--- src/rtl/load_store_unit_pkg.sv ---
`default_nettype none
// ============================================================================
//  Module   : load_store_unit_pkg
//  Purpose  : Shared types and helpers for the load/store unit.
//  Revision : 1.0 - initial release
// ============================================================================
package load_store_unit_pkg;

    localparam int XLEN = 32;

    typedef enum logic [2:0] {
        MEM_B  = 3'b000,
        MEM_H  = 3'b001,
        MEM_W  = 3'b010,
        MEM_BU = 3'b100,
        MEM_HU = 3'b101
    } mem_funct3_e;

    typedef enum logic [1:0] {
        IDLE    = 2'd0,
        ACCESS0 = 2'd1,
        ACCESS1 = 2'd2,
        RESP    = 2'd3
    } lsu_state_e;

    // Byte-lane mask of an access at offset 0, from funct3[1:0].
    function automatic logic [3:0] size_mask(input logic [1:0] size);
        case (size)
            2'b00:   size_mask = 4'b0001;
            2'b01:   size_mask = 4'b0011;
            default: size_mask = 4'b1111;
        endcase
    endfunction

endpackage
`default_nettype wire

--- src/rtl/load_store_unit_data_align.sv ---
`default_nettype none
// ============================================================================
//  Module   : lsu_data_align
//  Purpose  : Byte-lane merge for read-modify-write stores and lane
//             extraction with sign/zero extension for loads.
//  Revision : 1.0 - initial release
// ============================================================================
module lsu_data_align
    import load_store_unit_pkg::*;
(
    input  logic [1:0]        i_offset,
    input  logic [2:0]        i_funct3,
    input  logic              i_upper,
    input  logic [XLEN-1:0]   i_old_word,
    input  logic [XLEN-1:0]   i_wdata,
    output logic [XLEN-1:0]   o_merged,
    input  logic [2*XLEN-1:0] i_window,
    output logic [XLEN-1:0]   o_load_data
);

    localparam int c_BYTES = XLEN / 8;

    logic [2*XLEN-1:0]    w_wide_data;
    logic [2*c_BYTES-1:0] w_wide_mask;
    logic [XLEN-1:0]      w_lane_data;
    logic [c_BYTES-1:0]   w_lane_mask;
    logic [XLEN-1:0]      w_sel;

    // The access is viewed as a two-word window; i_upper picks the second word.
    assign w_wide_data = {{XLEN{1'b0}}, i_wdata} << {i_offset, 3'b000};
    assign w_wide_mask = {{c_BYTES{1'b0}}, size_mask(i_funct3[1:0])} << i_offset;
    assign w_lane_data = i_upper ? w_wide_data[2*XLEN-1:XLEN] : w_wide_data[XLEN-1:0];
    assign w_lane_mask = i_upper ? w_wide_mask[2*c_BYTES-1:c_BYTES] : w_wide_mask[c_BYTES-1:0];

    generate
        for (genvar i = 0; i < c_BYTES; i++) begin : g_lane
            assign o_merged[8*i +: 8] = w_lane_mask[i] ? w_lane_data[8*i +: 8]
                                                       : i_old_word[8*i +: 8];
        end
    endgenerate

    assign w_sel = i_window[{i_offset, 3'b000} +: XLEN];

    always_comb begin
        case (i_funct3)
            MEM_B:   o_load_data = {{(XLEN-8){w_sel[7]}}, w_sel[7:0]};
            MEM_H:   o_load_data = {{(XLEN-16){w_sel[15]}}, w_sel[15:0]};
            MEM_BU:  o_load_data = {{(XLEN-8){1'b0}}, w_sel[7:0]};
            MEM_HU:  o_load_data = {{(XLEN-16){1'b0}}, w_sel[15:0]};
            default: o_load_data = w_sel;
        endcase
    end

endmodule
`default_nettype wire

--- src/rtl/load_store_unit.sv ---
`default_nettype none
// ============================================================================
//  Module   : load_store_unit
//  Purpose  : Data-memory initiator for RV32I loads/stores with RMW sub-word
//             stores. Define LSU_MISALIGNED_SPLIT_EN to split misaligned
//             accesses into two word accesses instead of faulting them.
//  Revision : 1.0 - initial release
// ============================================================================
module load_store_unit
    import load_store_unit_pkg::*;
#(
    parameter int ADDRESS_WIDTH = 6,
    parameter int DATA_WIDTH    = 32
) (
    input  logic                     clk,
    input  logic                     rst_n,
    input  logic                     req_valid,
    output logic                     req_ready,
    input  logic                     req_we,
    input  logic [2:0]               req_funct3,
    input  logic [31:0]              req_addr,
    input  logic [31:0]              req_wdata,
    output logic                     rsp_valid,
    output logic [31:0]              rsp_rdata,
    output logic                     rsp_err,
    output logic                     mem_write_en,
    output logic [ADDRESS_WIDTH-1:0] mem_address,
    output logic [DATA_WIDTH-1:0]    mem_write_data,
    input  logic [DATA_WIDTH-1:0]    mem_read_data
);

    localparam logic [1:0] c_IDLE    = IDLE;
    localparam logic [1:0] c_ACCESS0 = ACCESS0;
    localparam logic [1:0] c_ACCESS1 = ACCESS1;
    localparam logic [1:0] c_RESP    = RESP;

    logic [1:0]               r_state;
    logic                     r_we;
    logic [2:0]               r_funct3;
    logic [ADDRESS_WIDTH-1:0] r_word;
    logic [1:0]               r_off;
    logic [DATA_WIDTH-1:0]    r_wdata;

    logic                     w_accept;
    logic                     w_is_h;
    logic                     w_is_w;
    logic                     w_f3_bad;
    logic                     w_range_bad;
    logic                     w_fault;
    logic                     w_upper;
    logic [2*DATA_WIDTH-1:0]  w_window;
    logic [DATA_WIDTH-1:0]    w_merged;
    logic [DATA_WIDTH-1:0]    w_load_data;
    logic [31:0]              w_rsp_data;

`ifdef LSU_MISALIGNED_SPLIT_EN
    logic                     r_cross;
    logic [DATA_WIDTH-1:0]    r_lo;
    logic                     w_cross;
    logic                     w_wrap;
`endif

    assign req_ready = (r_state == c_IDLE);
    assign rsp_valid = (r_state == c_RESP);
    assign w_accept  = req_valid & req_ready;

    assign w_is_h      = (req_funct3[1:0] == 2'b01);
    assign w_is_w      = (req_funct3[1:0] == 2'b10);
    assign w_f3_bad    = ((req_funct3 != MEM_B)  && (req_funct3 != MEM_H) &&
                          (req_funct3 != MEM_W)  && (req_funct3 != MEM_BU) &&
                          (req_funct3 != MEM_HU)) || (req_funct3[2] && req_we);
    assign w_range_bad = |req_addr[31:ADDRESS_WIDTH+2];

`ifdef LSU_MISALIGNED_SPLIT_EN
    assign w_cross = (w_is_h && (req_addr[1:0] == 2'b11)) ||
                     (w_is_w && (req_addr[1:0] != 2'b00));
    // A crossing access starting in the last word would wrap to word 0.
    assign w_wrap  = w_cross && (&req_addr[ADDRESS_WIDTH+1:2]);
    assign w_fault = w_f3_bad || w_range_bad || w_wrap;
`else
    assign w_fault = w_f3_bad || w_range_bad ||
                     (w_is_h && req_addr[0]) || (w_is_w && (req_addr[1:0] != 2'b00));
`endif

    assign w_upper        = (r_state == c_ACCESS1);
    assign mem_address    = w_upper ? (r_word + {{(ADDRESS_WIDTH-1){1'b0}}, 1'b1}) : r_word;
    // Derived straight from state so an async reset drops the strobe at once.
    assign mem_write_en   = r_we && ((r_state == c_ACCESS0) || w_upper);
    assign mem_write_data = mem_write_en ? w_merged : '0;

`ifdef LSU_MISALIGNED_SPLIT_EN
    assign w_window = w_upper ? {mem_read_data, r_lo} : {{DATA_WIDTH{1'b0}}, mem_read_data};
`else
    assign w_window = {{DATA_WIDTH{1'b0}}, mem_read_data};
`endif

    assign w_rsp_data = r_we ? 32'd0 : w_load_data;

    lsu_data_align u_align (
        .i_offset    (r_off),
        .i_funct3    (r_funct3),
        .i_upper     (w_upper),
        .i_old_word  (mem_read_data),
        .i_wdata     (r_wdata),
        .o_merged    (w_merged),
        .i_window    (w_window),
        .o_load_data (w_load_data)
    );

    always_ff @(posedge clk or negedge rst_n) begin
        if (!rst_n) begin
            r_state   <= c_IDLE;
            r_we      <= 1'b0;
            r_funct3  <= 3'd0;
            r_word    <= '0;
            r_off     <= 2'd0;
            r_wdata   <= '0;
            rsp_rdata <= 32'd0;
            rsp_err   <= 1'b0;
`ifdef LSU_MISALIGNED_SPLIT_EN
            r_cross   <= 1'b0;
            r_lo      <= '0;
`endif
        end else begin
            case (r_state)
                c_IDLE: begin
                    if (w_accept) begin
                        r_we     <= req_we;
                        r_funct3 <= req_funct3;
                        r_word   <= req_addr[ADDRESS_WIDTH+1:2];
                        r_off    <= req_addr[1:0];
                        r_wdata  <= req_wdata;
`ifdef LSU_MISALIGNED_SPLIT_EN
                        r_cross  <= w_cross;
`endif
                        if (w_fault) begin
                            r_state   <= c_RESP;
                            rsp_rdata <= 32'd0;
                            rsp_err   <= 1'b1;
                        end else begin
                            r_state   <= c_ACCESS0;
                        end
                    end
                end
                c_ACCESS0: begin
`ifdef LSU_MISALIGNED_SPLIT_EN
                    r_lo <= mem_read_data;
                    if (r_cross) begin
                        r_state <= c_ACCESS1;
                    end else begin
                        r_state   <= c_RESP;
                        rsp_rdata <= w_rsp_data;
                        rsp_err   <= 1'b0;
                    end
`else
                    r_state   <= c_RESP;
                    rsp_rdata <= w_rsp_data;
                    rsp_err   <= 1'b0;
`endif
                end
                c_ACCESS1: begin
                    r_state   <= c_RESP;
                    rsp_rdata <= w_rsp_data;
                    rsp_err   <= 1'b0;
                end
                default: r_state <= c_IDLE;
            endcase
        end
    end

endmodule
`default_nettype wire
--- config.mk ---
export PLATFORM = asap7
export DESIGN_NAME = load_store_unit
export DESIGN_NICKNAME = d
export VERILOG_FILES = /design/src/rtl/load_store_unit_pkg.sv /design/src/rtl/load_store_unit_data_align.sv /design/src/rtl/load_store_unit.sv
export SDC_FILE = /design/constraint.sdc
export NUM_CORES = 1
export LEC_CHECK = 0
export ABC_CLOCK_PERIOD_IN_PS = 230
export BUFFER_PORTS_ARGS = -buffer_cell BUFx2_ASAP7_75t_R
export CAP_MARGIN = 20
export CORE_UTILIZATION = 50
export CORNER = BC
export CTS_CLUSTER_SIZE = 10
export DETAILED_ROUTE_END_ITERATION = 12
export GPL_ROUTABILITY_DRIVEN = 0
export GPL_TIMING_DRIVEN = 0
export PLACE_DENSITY = 0.8
export SYNTH_ARGS = -nofsm -noshare
export SYNTH_HDL_FRONTEND = slang
export SYNTH_SLANG_ARGS = --single-unit
--- constraint.sdc ---
# times in ps, capacitances in fF
create_clock -name clk -period 230 [get_ports clk]
set_clock_uncertainty 15 [all_clocks]
set_input_delay 34.5 -clock clk [delete_from_list [all_inputs] [get_ports clk]]
set_output_delay 34.5 -clock clk [all_outputs]
set_load 0.5 [all_outputs]
==> impl_metrics.csv <==
group,metric,value,unit
die,num_rows,48,
logic_synthesis,syn_area_per_cell,0.122,µm²
clock_network,htree_levels,3,
timing,fmax,3.27,GHz
die,boundaryPins,177,
power_and_ir_drop,power_frac_comb,74.6,%
logic_synthesis,synth-main-ff-cell,"DFFASRHQNx1",
placed_design,pre_cts_slack,-52.9,ps
logic_synthesis,synthCells,716,
finish,final_common_cell,"BUFx2",
critical_path,cp-startpoint,"r_off[1]",
finish,layout_common_cells,"215 x BUFx2, 121 x AO21x1, 103 x AND2x2",
route,ant_nets,0,
route,num_vias,8401,
clock_network,cts_root_buffer,"BUFx4",
route,wirelength,2650,µm
critical_path,crit_chain,"BUFx3 -> BUFx6f -> BUFx4f -> OA211x2 -> AO21x1 -> AO32x1 -> OA211x2 -> BUFx3",
critical_path,max_stage_delay,48,ps
logic_synthesis,ys.warnings.count,1,
clock_network,worstSkewPairLatency,48,ps
timing,rsz0062_at_grt,"true",
logic_synthesis,yosysSeqAreaShare,34.3,%
route,wl_per_cell,2.23,µm
power_and_ir_drop,p_seq_share,18.7,%
finish,final_util,70.9,%
timing,finalHoldViolCount,1,
finish,fin_nets,1189,
grt,grt-ovfl-total,0,
logic_synthesis,synthArstFlopShare,100,%
clock_network,cts_tree,"done",
grt,grt_pass1_vias,7670,
status,status,"finished, violations left",
clock_network,cts_sinks,79,
timing,setup_viol,73,
die,fp.dieH,15.2,µm
power_and_ir_drop,ir_drop,0.0133,V
route,drc_errors,0,
critical_path,cp.required,181,ps
route,via_per_inst,7.08,
placed_design,portBuffers,176,
power_and_ir_drop,switchingPower,0.00202,W
critical_path,endpoint_kind,"primary output",
power_and_ir_drop,cell_internal_pwr,0.00313,W
route,drt_first_pass_iters,4,
die,die-area,232,µm²
timing,period_minus_slack,306,ps
timing,tns,-3101,ps
clock_network,clk_pin_slew,20,ps
logic_synthesis,synth.distinct_cells,34,
timing,timing.hold.ws,-0.0590,ps
run,cap_viol_max_count,0,
power_and_ir_drop,p_leak,72.1,nW
critical_path,r2r_end,"rsp_rdata[6]",
min_path,hp-class,"in2async",
finish,drive_gt1_share,56.3,%
critical_path,rr_worst_depth,11,
critical_path,crit_slowest_cell,"DFFASRHQNx1",
finish,antenna_cells,0,
timing,worst_slew_margin_rel,56.8,%
finish,final_cell_area,121,µm²
critical_path,worstPathArrival,257,ps
timing,fin_crit_sh,133,%
critical_path,crit_type,"reg2out",
placed_design,placedInstanceArea,107,µm²
power_and_ir_drop,powerDensity,42600,nW/µm²
critical_path,r2r_slack,-25,ps
clock_network,cts_buffer_depth,2,
critical_path,r2r-start,"r_state[1]",
power_and_ir_drop,p_sw_share,39.3,%
grt,grt_max_degree,43,
timing,slew_violations,0,
die,start_util,51.1,%
finish,syn2layout_area_growth,38.5,%
grt,grt_pass1_wl,3950,µm
logic_synthesis,netlist_area,87.3,µm²
logic_synthesis,ys_ff_latch,79,
die,core_area,171,µm²
timing,worst_pin_slew,138,ps
timing,setup_ws,-76.3,ps
status,violations,"hold timing, setup timing",
route,drt_iter0_markers,273,
critical_path,startpoint_type,"register",
clock_network,numCtsBuffers,9,
die,die_width,15.2,µm
grt,grtUsageTotal,13.8,%
placed_design,dpl.hpwl,2010,µm
power_and_ir_drop,p_clk_share,6.7,%
critical_path,crit_fanout,10,
-- worst max-delay path by stage --
stage                          to  slack, ps  cells after the start
2_1_floorplan  mem_write_data[16]         -7                      7
3_3_place_gp   mem_write_data[18]        -53                      7
3_5_place_dp   mem_write_data[18]        -53                      7
4_1_cts        mem_write_data[22]        -73                      9
5_1_grt        mem_write_data[18]        -82                      8
6_report       mem_write_data[18]        -76                      8
-- cells in the mapped netlist (2+ instances only) --
cell / number / share of area, %
INVx1: 74 / 3.7
OAI21x1: 2 / 0.27
OR3x1: 11 / 1.1
AOI211x1: 3 / 0.60
DFFASRHQNx1: 79 / 34
AND3x1: 16 / 1.6
BUFx6f: 6 / 1.0
AND2x2: 107 / 11
AO32x1: 15 / 2.0
NAND2x1: 42 / 4.2
OR5x1: 3 / 0.40
BUFx4f: 2 / 0.27
AOI21x1: 8 / 1.1
OA211x2: 46 / 6.1
BUFx3: 4 / 0.40
AO221x1: 16 / 2.7
OR4x1: 4 / 0.47
OR2x2: 16 / 1.6
BUFx2: 41 / 3.4
XNOR2x2: 2 / 0.37
NOR2x1: 12 / 1.2
XOR2x2: 4 / 0.73
AO21x2: 15 / 1.8
OA21x2: 57 / 6.7
AO21x1: 122 / 12
-- critical path, delay by kind of cell (launching register included) --
kind                   cells  cell delay [ps]
AO/OA/AOI/OAI              4               87
buffers and inverters      4               68
flip-flops                 1               48
-- sequential cells by signal, indices dropped and copies added (netlist names) --
signal and flops:
r_funct3 3, r_off 2, r_state 2, r_wdata 32, r_we 1, r_word 6
rsp_err 1, rsp_rdata 32
-- power by group through the flow --
stage,clock network [W],logic (W),registers [W]
after floorplan,0,0.00262,0.000974
after global placement,0,0.00319,0.000986
after detailed placement,0,0.00321,0.000990
after CTS,0.000347,0.00374,0.000963
after global routing,0.000360,0.00395,0.000977
final,0.000343,0.00384,0.000965
-- routing by layer --
| layer | wire, µm | global-route usage (%) | vias to the layer above |
|---|---|---|---|
| M1 | - | - | 3130 |
| M2 | 818 | 30.0 | 4359 |
| M3 | 1310 | 28.6 | 767 |
| M4 | 364 | 3.13 | 145 |
| M5 | 157 | 5.50 | 0 |
| M6 | 0 | 0 | 0 |
| M7 | 0 | 0 | - |
-- repair_timing --
action,in CTS,in global routing
endpoints found under the setup margin,62,72
hold buffers,55,0
gates cloned,12,2
gates resized for setup,120,12
setup buffers,33,7
endpoints found under the hold margin,70,0
pin swaps,25,12
-- cell type report --
cell class,count,area [µm²]
repair inverters,1,0.0875
tie cells,79,3.46
well taps,96,2.80
inverters,77,3.60
repair buffers,283,23.3
fillers,888,49.8
clock inverters,4,0.335
flip-flops and latches,79,29.9
plain buffers,49,5.89
clock buffers,12,1.40
multi-input cells,507,50.2
-- metrics by stage --
step                      total power, W  std cells
final                            0.00515       1187
after floorplan                  0.00359        794
after global routing             0.00529       1187
after global placement           0.00418       1066
after detailed placement         0.00420       1067
after CTS                        0.00505       1180
-- logic make-up after synthesis --
logic type	after synthesis	synth area share [%]
xor+xnor	6	1.10
simple gates	214	21.8
compound gates	286	33.8
buf+inv	130	9.05
other cells	1	0.0501
flops	79	34.3
No activity file was read; power rests on OpenSTA's default activity.
